`config.mk`:
```
export PLATFORM = ihp-sg13g2
export DESIGN_NAME = mux_n_1_pipe_v
export DESIGN_NICKNAME = d
export VERILOG_FILES = /design/src/rtl/mux_pkg.sv /design/src/rtl/mux_n_1_comb_v.sv /design/src/rtl/mux_n_1_pipe_v.sv
export SDC_FILE = /design/constraint.sdc
export NUM_CORES = 1
export LEC_CHECK = 0
export ABC_AREA = 0
export BUFFER_PORTS_ARGS = -buffer_cell sg13g2_buf_2
export CORE_AREA = 18 18 81 84
export DETAILED_ROUTE_END_ITERATION = 10
export DIE_AREA = 0 0 99 102
export SETUP_SLACK_MARGIN = 0.05
export SYNTH_ARGS = -nofsm -noshare
export SYNTH_HDL_FRONTEND = slang
export SYNTH_SLANG_ARGS = --single-unit
```
`constraint.sdc`:
```
create_clock -name i_clk -period 1.2 [get_ports i_clk]
set_clock_uncertainty 0.2 [all_clocks]
set_input_delay 0.24 -clock i_clk [delete_from_list [all_inputs] [get_ports i_clk]]
set_output_delay 0.24 -clock i_clk [all_outputs]
set_load 0.02 [all_outputs]
```
`src/rtl/mux_pkg.sv`:
```
// Shared defaults, select-width helper and output-stage state type for the
// pipelined N:1 multiplexer.
package mux_pkg;

    localparam int DEF_N_CH = 8;
    localparam int DEF_W    = 1;

    // Ceiling log2, with a minimum of 1 so a 1-bit select always exists.
    function automatic int clog2(input int n);
        int r;
        r = 0;
        while ((1 << r) < n) r++;
        if (r == 0) r = 1;
        return r;
    endfunction

    typedef enum logic {
        ST_EMPTY = 1'b0,
        ST_FULL  = 1'b1
    } stage_state_t;

endpackage

```
`src/rtl/mux_n_1_comb_v.sv`:
```
// Purely combinational N_CH:1 selector over a packed channel bus;
// channel k sits at bits [k*W +: W].
module mux_n_1_comb_v
    import mux_pkg::*;
#(
    parameter int N_CH  = DEF_N_CH,
    parameter int W     = DEF_W,
    localparam int SEL_W = clog2(N_CH)
) (
    input  logic [N_CH*W-1:0] code,
    input  logic [SEL_W-1:0]  sel,
    output logic [W-1:0]      f
);

    always_comb begin
        f = '0;
        for (int k = 0; k < N_CH; k++) begin
            if (sel == SEL_W'(k)) f = code[k*W +: W];
        end
    end

endmodule

```
`src/rtl/mux_n_1_pipe_v.sv`:
```
// Pipelined N_CH:1 multiplexer with a one-deep valid/ready output stage.
// Optional scan mode (auto-incrementing select) is built with MUX_N_1_PIPE_SCAN_EN.
module mux_n_1_pipe_v
    import mux_pkg::*;
#(
    parameter int N_CH  = DEF_N_CH,
    parameter int W     = DEF_W,
    localparam int SEL_W = clog2(N_CH)
) (
    input  logic              i_clk,
    input  logic              i_rst_n,
    input  logic              i_en,
    input  logic [N_CH*W-1:0] i_code,
    input  logic [SEL_W-1:0]  i_sel_code,
    input  logic              i_valid,
    output logic              o_ready,
    output logic [W-1:0]      o_f,
    output logic [SEL_W-1:0]  o_sel_code,
    output logic              o_valid,
    input  logic              i_ready,
    input  logic              i_scan
);

    // Handshake: a sample transfers on an edge where i_valid & o_ready; the
    // output sample transfers downstream on an edge where o_valid & i_ready.
    stage_state_t     state, state_nxt;
    logic             accept;
    logic [SEL_W-1:0] sel;
    logic [W-1:0]     sel_data;

`ifdef MUX_N_1_PIPE_SCAN_EN
    logic [SEL_W-1:0] scan_cnt;
    logic             scan_q;
    logic             scan_rise;

    assign scan_rise = i_scan & ~scan_q;
    // On the rising cycle the counter is being reloaded, so channel 0 is used directly.
    assign sel = i_scan ? (scan_rise ? '0 : scan_cnt) : i_sel_code;

    always_ff @(posedge i_clk or negedge i_rst_n) begin
        if (!i_rst_n) begin
            scan_cnt <= '0;
            scan_q   <= 1'b0;
        end else begin
            scan_q <= i_scan;
            if (scan_rise) begin
                scan_cnt <= accept ? SEL_W'(1) : '0;
            end else if (i_scan && accept) begin
                scan_cnt <= scan_cnt + 1'b1;
            end
        end
    end
`else
    logic unused_scan;
    assign unused_scan = i_scan;
    assign sel = i_sel_code;
`endif

    assign o_valid = (state == ST_FULL);
    assign o_ready = i_rst_n & i_en & (~o_valid | i_ready);
    assign accept  = i_valid & o_ready;

    mux_n_1_comb_v #(
        .N_CH (N_CH),
        .W    (W)
    ) u_comb (
        .code (i_code),
        .sel  (sel),
        .f    (sel_data)
    );

    always_ff @(posedge i_clk or negedge i_rst_n) begin
        if (!i_rst_n) state <= ST_EMPTY;
        else          state <= state_nxt;
    end

    always_comb begin
        state_nxt = state;
        case (state)
            ST_EMPTY: if (accept) state_nxt = ST_FULL;
            ST_FULL:  if (!accept && i_ready) state_nxt = ST_EMPTY;
            default:  state_nxt = ST_EMPTY;
        endcase
    end

    always_ff @(posedge i_clk or negedge i_rst_n) begin
        if (!i_rst_n) begin
            o_f        <= '0;
            o_sel_code <= '0;
        end else if (accept) begin
            o_f        <= sel_data;
            o_sel_code <= sel;
        end
    end

endmodule
```
; Word-level counts from Yosys, hierarchy flattened
; Cells that the tools add are included.
[totals]
rom_bits = 0
register_bits = 5
ramBits = 0
wordCells = 29
output_inout_bits = 6
n_memories = 0
latch_bits = 0
[op_classes]
eq_ne = 7
n_bitwise = 5
shifts = 0
reduce_logical = 3
n_div = 0
n_lt_le_gt_ge = 0
add_sub_neg = 0
n_mux = 11
mul = 0
[op_table]
columns = operator, n
row1 = "== test 3 bit, second input constant", 4
row2 = 2-to-1 mux 1 bit, 10
row3 = "== test 3 x 2 -> 1 bit, second input constant", 2
row4 = bitwise AND 1 bit, 3
row5 = "== test 3 x 1 -> 1 bit, second input constant", 1
row6 = zero test 3 bit, 1
row7 = one-hot mux 1 bit (2 select lines), 1
row8 = logical AND 1 bit, 1
row9 = zero test 1 bit, 1
row10 = inverter 1 bit, 1
row11 = OR 1 bit, 1

; Longest topological paths before layout
; Gate-level depths: netlist of the first run.
[logic_depth]
depth_word = 9
depth_mapped = 4
mapped_depth_nobuf = 3

; Cells and area by module
; From an unflattened synthesis of the first run, not the netlist that was laid out.
[unflattened]
hier_cells = 17
area_unflattened_um2 = 471.7
[modules_own_cells]
columns = mod, area_each_um2, instances, cells_each, seq_area_each_um2
row1 = mux_n_1_pipe_v, 377.4, 1, 14, 244.9
row2 = mux_n_1_comb_v, 94.3, 1, 3, 0.0

; Least setup slack after synthesis of the first run
; No wires, ideal clock.
[synth_path]
path_type = in2reg
from = input i_sel_code[0]
to = register o_f
t_arrival_ns = 0.666
setup_time_ns = 0.122
path_stages = 3
setup_slack_ns = 0.212
path_cell_list = mux2_1 > mux4_1 > mux2_1
[synth_between]
elab_chain_len = 9
[synth_lines]
columns = item, line
row1 = from (decl), mux_n_1_pipe_v.sv:14  ; input logic [SEL_W-1:0] i_sel_code,
row2 = zero test 3 bit, mux_n_1_comb_v.sv:18  ; if (sel == SEL_W'(k)) f = code[k*W +: W];
row3 = 2-to-1 mux 1 bit (7 in a row), mux_n_1_comb_v.sv:18
row4 = 2-to-1 mux 1 bit (*), mux_n_1_comb_v.sv:18
row5 = to (signal assigned), mux_n_1_pipe_v.sv:91  ; o_f <= sel_data;
row6 = to (decl), mux_n_1_pipe_v.sv:17  ; output logic [W-1:0] o_f,
; Mark *: on every way between the ends. The rest lies on a longest branch, timed or not.
; A chain may end at the register's enable or synchronous reset.

; Final worst setup path of the first run
[layout_path]
from = input i_ready
to = output o_ready
[layout_between]
elab_chain_len = 2
[layout_lines]
columns = item, line
row1 = from (decl), mux_n_1_pipe_v.sv:20  ; input logic i_ready,
row2 = OR 1 bit, mux_n_1_pipe_v.sv:60  ; assign o_ready = i_rst_n & i_en & (~o_valid | i_ready);
row3 = bitwise AND 1 bit, mux_n_1_pipe_v.sv:60
row4 = to (decl), mux_n_1_pipe_v.sv:16  ; output logic o_ready,
; Every way passes these cells.

==> impl_metrics.toml, run 1 <==
[floorplanning]
dieArea_sq_um = 10100
nWellTaps = 0
start_util = 0.1217
ios = 23
core_sq_um = 4010
rows = 17
fp.dieW_um = 99
die_y_um = 102

[pwr]
clockPowerShare = 0.194
p_switching_mw = 0.09568
p_leak_nw = 207.9
switching_share = 0.2036
p_int_mw = 0.3741
power.share.combinational = 0.220
peakVddDrop_mv = 0.3782
p_seq_frac = 0.586
finalPower_mw = 0.4700
p_per_area_nw_per_um2 = 667.6

[setup_path]
path_depth = 4
crit_required_ps = 760
reg2reg_setup_slack_ps = 270
crit_chain = "buf_2 > nand2b_2 > and3_1 > buf_2"
r2r-end = "o_f"
critical_path.endpoint = "o_ready"
crit_top_cell = "buf_2"
crit_buf_inv = 2
cp_max_fo = 3
r2r_cells = 4
crit_family = "simple AND/OR/NAND/NOR gates"
slowest_stage = "and3_1"
crit_start = "i_ready"
worstSetupPathType = "in -> out"
end_kind = "output pin"
cpPeakStageDelay_ps = 120
start_kind = "input port"
crit_arrival_ps = 590
worstReg2RegStart = "o_valid"

[placed_design]
post_dp_cell_area_sq_um = 671.3
gp_congestion = 0.5253
portBuffers = 21

[synthesis]
ys_seq_area_frac = 0.5019
ys_ff_latch = 5
ys_types = 8
syn_area_sq_um = 488.1
syn-num-nets = 36
synthCells = 19
yosys_warnings = 1
syn-mean-instance-area_sq_um = 25.69

[clock_network]
cts_setup_buffers = 0
cts.repair.resized = 0
root_buffer = "buf_2"
clk_latency_ps = 140
clockBufferDepth = 2
ctsHoldBuffers = 0
clock_sinks = 5
clkSlewWorstSetupHoldPaths_ps = 30
htreeDepth = 1
cts_tree = "built"
numCtsBuffers = 3

[finish]
fin_area_sq_um = 704.0
multiInputGateArea_sq_um = 228.6
final_util = 0.1756
seq_area_sq_um = 244.9
syn_to_final_growth_pct = 44.24
drive_gt1_frac = 0.5682
fillers = 305
nNetsFinal = 62
final_cell_mix = "buf_2, mux2_1, dfrbpq_1"
diodes = 0
layout_commonest_cell = "buf_2"

[routing]
wl_metal2_um = 592
drt_iter0_drc = 8
dr.pass1.iters = 3
top_layer = "Metal3"
metal3_wirelength_um = 687
wire_per_inst_um = 29.07
routed_via_density = 4.727
route.metal4.wl_um = 0
postRouteAntennaNets = 0
drc_errors = 0
wl_um = 1279
route.vias.total = 208

[global_route]
grt_max_degree = 8
track_usage = 0.01836
gr-total-overflow = 0
grt_pass1_wl_um = 1828
grt_pass1_vias = 260
antenna_found_initial = 0

[sta]
finalCritPeriodShare = 0.8599
worstMarginPinSlew_ps = 118.1
final.setup.tns_ps = 0
min_period_ps = 1032
drv_fanout = 0
fmax_ghz = 0.9691
drv_slew = 0
maxSlewHeadroom = 0.9529
setup_viol = 0
rsz0062_at_grt = "no"
hold_violations = 0

[hold_path]
hold_class = "reg -> reg"

[run]
cap_violations = 0

[status]
outcome = "completed"
[layer usage]
layer / up-vias / track usage
Metal1: 127 / -
Metal2: 81 / 0.04184
Metal5: - / 0
Metal3: 0 / 0.03233
Metal4: 0 / 0
[logic make-up after synthesis]
kind of cell,Yosys count,synth area share
buffers and inverters,1,0.02974
flip-flops,5,0.5019
multiplexers,9,0.3755
AND/OR/NAND/NOR,4,0.09294
[tightest hold or removal path, cell delays in order, from the launching register on]
cell and delay [ps]:
dfrbpq_1 180, nand2b_2 40, nand2_1 40
[state kept, by name, summed over array words and instances (netlist names)]
register,cells
o_valid,1
o_sel_code,3
o_f,1
[final cells by class]
cell class	instances	share of cell area
sequential	5	0.3479
clock inverter	1	0.007732
timing repair buffer	22	0.2809
clock buffer	3	0.03866
multi-input combinational	13	0.3247
[synth_stat cells]
master | instances | share of area
nand2b_2 | 1 | 0.030
mux4_1 | 1 | 0.078
nand2_1 | 1 | 0.015
and3_1 | 1 | 0.026
buf_4 | 1 | 0.030
nand4_1 | 1 | 0.022
dfrbpq_1 | 5 | 0.50
mux2_1 | 8 | 0.30
[per-stage QoR]
stage / worst slack, ps / std cells / hold WS, ps
after floorplan: 211.5 / 19 / 131.7
after global placement: 59.60 / 40 / 83.34
after detailed placement: 47.70 / 40 / 89.17
after CTS: 162.2 / 44 / 99.79
after global routing: 128.0 / 44 / 96.18
final: 168.2 / 44 / 98.39
[how the worst min path moves through the flow]
stage / start / endpoint / slack (ps) / depth (start not counted)
after CTS: o_valid / o_valid / 100 / 2
final: o_valid / o_valid / 100 / 2
after detailed placement: o_valid / o_valid / 90 / 2
after floorplan: o_valid / o_valid / 130 / 2
after global placement: o_valid / o_valid / 80 / 2
after global routing: i_sel_code[1] / o_sel_code[1] / 100 / 2
[power by group through the flow]
stage,Clock [mW],Sequential [mW],Combinational (mW)
2_1_floorplan,0,0.295,0.0354
3_3_place_gp,0,0.277,0.103
3_5_place_dp,0,0.278,0.106
4_1_cts,0.0935,0.276,0.106
5_1_grt,0.110,0.277,0.112
6_report,0.0912,0.275,0.103
Note: power is estimated with default switching activity, not from simulation.
==> run 2: changes to the inputs <==
--- a/config.mk
+++ b/config.mk
@@ -10,6 +10,7 @@
 export CORE_AREA = 18 18 81 84
 export DETAILED_ROUTE_END_ITERATION = 10
 export DIE_AREA = 0 0 99 102
+export MAX_ROUTING_LAYER = Metal4
 export SETUP_SLACK_MARGIN = 0.05
 export SYNTH_ARGS = -nofsm -noshare
 export SYNTH_HDL_FRONTEND = slang
==> run 2 against run 1 <==
Critical path depth stayed put. Global-route usage up 0.70 points. Wire length hardly changed. Sequential cell count is the same. Clock power is essentially flat. Cell count is the same. Sequential power is essentially flat. Die area did not move.
==> impl_metrics.toml, run 2 (synthesized netlist as in run 1, its figures left out) <==
[status]
outcome = "completed"

[clock_network]
clockBufferDepth = 2
clk_latency_ps = 140
numCtsBuffers = 3
clock_sinks = 5
root_buffer = "buf_2"
ctsHoldBuffers = 0
htreeDepth = 1
cts_tree = "built"
cts.repair.resized = 0
clkSlewWorstSetupHoldPaths_ps = 30
cts_setup_buffers = 0

[finish]
top_register = "o_sel_code"
syn_to_final_growth_pct = 44.24
nNetsFinal = 62
layout_commonest_cell = "buf_2"
drive_gt1_frac = 0.5682
diodes = 0
final_cell_mix = "buf_2, mux2_1, dfrbpq_1"
largest_reg_flops = 3

[routing]
drt_iter0_drc = 5
wl_um = 1278
route.vias.total = 207
dr.pass1.iters = 3
drc_errors = 0
postRouteAntennaNets = 0
wire_per_inst_um = 29.05
routed_via_density = 4.705

[setup_path]
crit_start = "i_ready"
crit_chain = "buf_2 > nand2b_2 > and3_1 > buf_2"
crit_family = "simple AND/OR/NAND/NOR gates"
crit_required_ps = 760
cp_max_fo = 3
crit_top_cell = "buf_2"
slowest_stage = "and3_1"
start_kind = "input port"
worstReg2RegStart = "o_valid"
end_kind = "output pin"
crit_arrival_ps = 590
cpPeakStageDelay_ps = 120
worstSetupPathType = "in -> out"
crit_buf_inv = 2

[global_route]
antenna_found_initial = 0
gr-total-overflow = 0
track_usage = 0.02534
grt_max_degree = 8
grt_pass1_vias = 264
grt_pass1_wl_um = 1828

[floorplanning]
ios = 23
rows = 17
die_y_um = 102
dieArea_sq_um = 10100
fp.dieW_um = 99
core_sq_um = 4010
start_util = 0.1217
nWellTaps = 0

[pwr]
p_per_area_nw_per_um2 = 667.7
finalPower_mw = 0.4701
p_leak_nw = 207.9
peakVddDrop_mv = 0.3792

[placed_design]
pre_cts_ws_ps = 47.70
gp_congestion = 0.6542
portBuffers = 21

[run]
cap_violations = 0

[sta]
setup_viol = 0
drv_slew = 0
worstMarginPinSlew_ps = 118.5
final.setup.tns_ps = 0
whs_ps = 97.41
finalCritPeriodShare = 0.8586
min_period_ps = 1030
fmax_ghz = 0.9706
drv_fanout = 0
hold_violations = 0
rsz0062_at_grt = "no"
fin_ws_ps = 169.7
maxSlewHeadroom = 0.9528

[hold_path]
hold_start = "o_valid"
hold_class = "reg -> reg"
-- run 2: cell counts in the layout (fill, tap and decap cells not counted) --
No cell type changed its count.
-- run 2: per-layer routing --
layer   wire length, um  global-route usage  vias to the layer above
Metal5                0                   -                        -
Metal1                -                   -                      127
Metal3              690             0.03233                        0
Metal4                0                   0                        0
Metal2              587             0.04184                       80
-- run 2: path summary, 6_finish.rpt --
path                            endpoint  slack [ps]  depth (start not counted)
worst max-delay path             o_ready         170                          4
worst min-delay path             o_valid         100                          2
worst max register to register       o_f         270                          4
worst min register to register   o_valid         100                          2
max in group asynchronous        o_valid         660                          1
min in group asynchronous            o_f         120                          1
-- run 2: metrics by stage --
step	instances	utilization	area (sq um)
finish	44	0.1756	704.0
global route	44	0.1756	704.0
CTS	44	0.1756	704.0
detailed placement	40	0.1674	671.3
global placement	40	0.1674	671.3
floorplan	19	-	488.1
-- run 2: cell type report --
cell class	instances	area (sq um)
fill	305	3306
clock inverter	1	5.443
clock buffer	3	27.22
timing repair buffer	22	197.8
multi-input combinational	13	228.6
sequential	5	244.9
-- run 2: worst reg2reg max path: stages (launching register included) --
cell      delay, ps
dfrbpq_1        190
nand2b_2         60
nand4_1          50
buf_1           140
mux2_1          180
-- run 2: where the power goes --
| part | switching [mW] | internal (mW) |
|---|---|---|
| combinational | 0.0458 | 0.0577 |
| clock | 0.0396 | 0.0514 |
| sequential | 0.0103 | 0.265 |
==> run 3: changes to the inputs <==
==> constraint.sdc (replaced) <==
create_clock -name i_clk -period 1.3 [get_ports i_clk]
set_clock_uncertainty 0.2 [all_clocks]
set_input_delay 0.26 -clock i_clk [delete_from_list [all_inputs] [get_ports i_clk]]
set_output_delay 0.26 -clock i_clk [all_outputs]
set_load 0.02 [all_outputs]
==> run 3 against run 2 <==
Die area stayed put. Wire length unchanged. Via count rose by 7.2%. Sequential share of layout area did not move. Critical path depth is the same. Sequential cell count did not move. Non-clock buffer count unchanged. Total power shrank 7.4%. Critical path type unchanged. Largest cell class unchanged. Largest power group unchanged.
==> impl_metrics.toml, run 3 (synthesized netlist as in run 1, its figures left out) <==
[status]
outcome = "completed"

[floorplanning]
die_y_um = 102
fp.dieW_um = 99
nWellTaps = 0
start_util = 0.1217
ios = 23
core_sq_um = 4010
dieArea_sq_um = 10100
rows = 17

[finish]
diodes = 0
nNetsFinal = 62
fin_area_sq_um = 704.0
multiInputGateArea_sq_um = 228.6
top_register = "o_sel_code"
drive_gt1_frac = 0.5682
largest_reg_flops = 3
syn_to_final_growth_pct = 44.24
fillers = 301
final_cell_mix = "buf_2, mux2_1, dfrbpq_1"
layout_commonest_cell = "buf_2"
seq_area_sq_um = 244.9

[global_route]
grt_pass1_wl_um = 1879
grt_max_degree = 8
grt_pass1_vias = 267
gr-total-overflow = 0
track_usage = 0.02577
antenna_found_initial = 0

[setup_path]
crit_arrival_ps = 610
crit_top_cell = "buf_2"
slowest_stage = "and3_1"
start_kind = "input port"
crit_family = "simple AND/OR/NAND/NOR gates"
worstSetupPathType = "in -> out"
path_depth = 4
cpPeakStageDelay_ps = 120
reg2reg_setup_slack_ps = 360
r2r-end = "o_sel_code[1]"
crit_buf_inv = 2
r2r_cells = 4
crit_chain = "buf_2 > nand2b_2 > and3_1 > buf_2"
cp_max_fo = 3
crit_required_ps = 840
worstReg2RegStart = "o_valid"
end_kind = "output pin"

[clock_network]
clock_sinks = 5
root_buffer = "buf_2"
numCtsBuffers = 3
ctsHoldBuffers = 0
cts_setup_buffers = 0
clk_latency_ps = 140
cts.repair.resized = 0
cts_tree = "built"
clockBufferDepth = 2
htreeDepth = 1
clkSlewWorstSetupHoldPaths_ps = 40

[routing]
drt_iter0_drc = 11
dr.pass1.iters = 3
postRouteAntennaNets = 0
wl_um = 1278
route.vias.total = 222
routed_via_density = 5.045
drc_errors = 0
wire_per_inst_um = 29.05

[hold_path]
hold_class = "reg -> reg"
hold_depth = 2
min_to = "o_valid"
hold_start = "o_valid"

[sta]
final.setup.tns_ps = 0
fmax_ghz = 0.9310
maxSlewHeadroom = 0.9532
hold_violations = 0
min_period_ps = 1074
rsz0062_at_grt = "no"
worstMarginPinSlew_ps = 117.3
drv_slew = 0
setup_viol = 0
finalCritPeriodShare = 0.8263
drv_fanout = 0

[placed_design]
gp_congestion = 0.6374
portBuffers = 21
post_dp_cell_area_sq_um = 671.3

[pwr]
p_per_area_nw_per_um2 = 618.3
p_leak_nw = 208.7
clockPowerShare = 0.198
p_int_mw = 0.3453
p_switching_mw = 0.08972
p_seq_frac = 0.584
switching_share = 0.2061
peakVddDrop_mv = 0.5047
power.share.combinational = 0.219

[run]
cap_violations = 0
==> run 3: cell counts in the layout (fill, tap and decap cells not counted) <==
No cell type changed its count.
==> run 3: final cells by class <==
cell class                 count  area share
timing repair buffer          22      0.2809
clock inverter                 1    0.007732
sequential                     5      0.3479
multi-input combinational     13      0.3247
clock buffer                   3     0.03866
==> run 3: power by group through the flow <==
stage,Clock [mW],Sequential [mW],Combinational [mW]
floorplan,0,0.272,0.0327
global placement,0,0.256,0.0950
detailed placement,0,0.257,0.0972
CTS,0.0885,0.255,0.0975
global route,0.101,0.256,0.105
finish,0.0860,0.254,0.0953
==> run 3: worst max path at each step <==
stage                  startpoint       to  slack (ps)
floorplan           i_sel_code[0]      o_f         290
global placement    i_sel_code[0]      o_f         140
detailed placement  i_sel_code[0]      o_f         130
CTS                       i_ready  o_ready         220
global route              o_valid  o_ready         200
finish                    i_ready  o_ready         230
==> run 3: stage by stage <==
step	utilization	std cells	hold WS (ps)	total power [mW]	worst slack, ps
2_1_floorplan	-	19	131.7	0.3047	291.5
3_3_place_gp	0.1674	40	83.49	0.3509	140.2
3_5_place_dp	0.1674	40	89.89	0.3543	129.2
4_1_cts	0.1756	44	99.90	0.4412	219.7
5_1_grt	0.1756	44	119.6	0.4617	201.1
6_report	0.1756	44	100.9	0.4353	225.9
==> run 3: routing by layer <==
layer	wire length, um	global-route usage	vias up
Metal4	0	0	0
Metal1	-	-	126
Metal5	0	-	-
Metal2	560	0.04090	96
Metal3	717	0.03419	0
==> run 3: worst register-to-register path: stages (launching register included) <==
cell      delay [ps]
dfrbpq_1         190
nand2b_2          60
nand4_1           50
buf_1            140
mux2_1           180
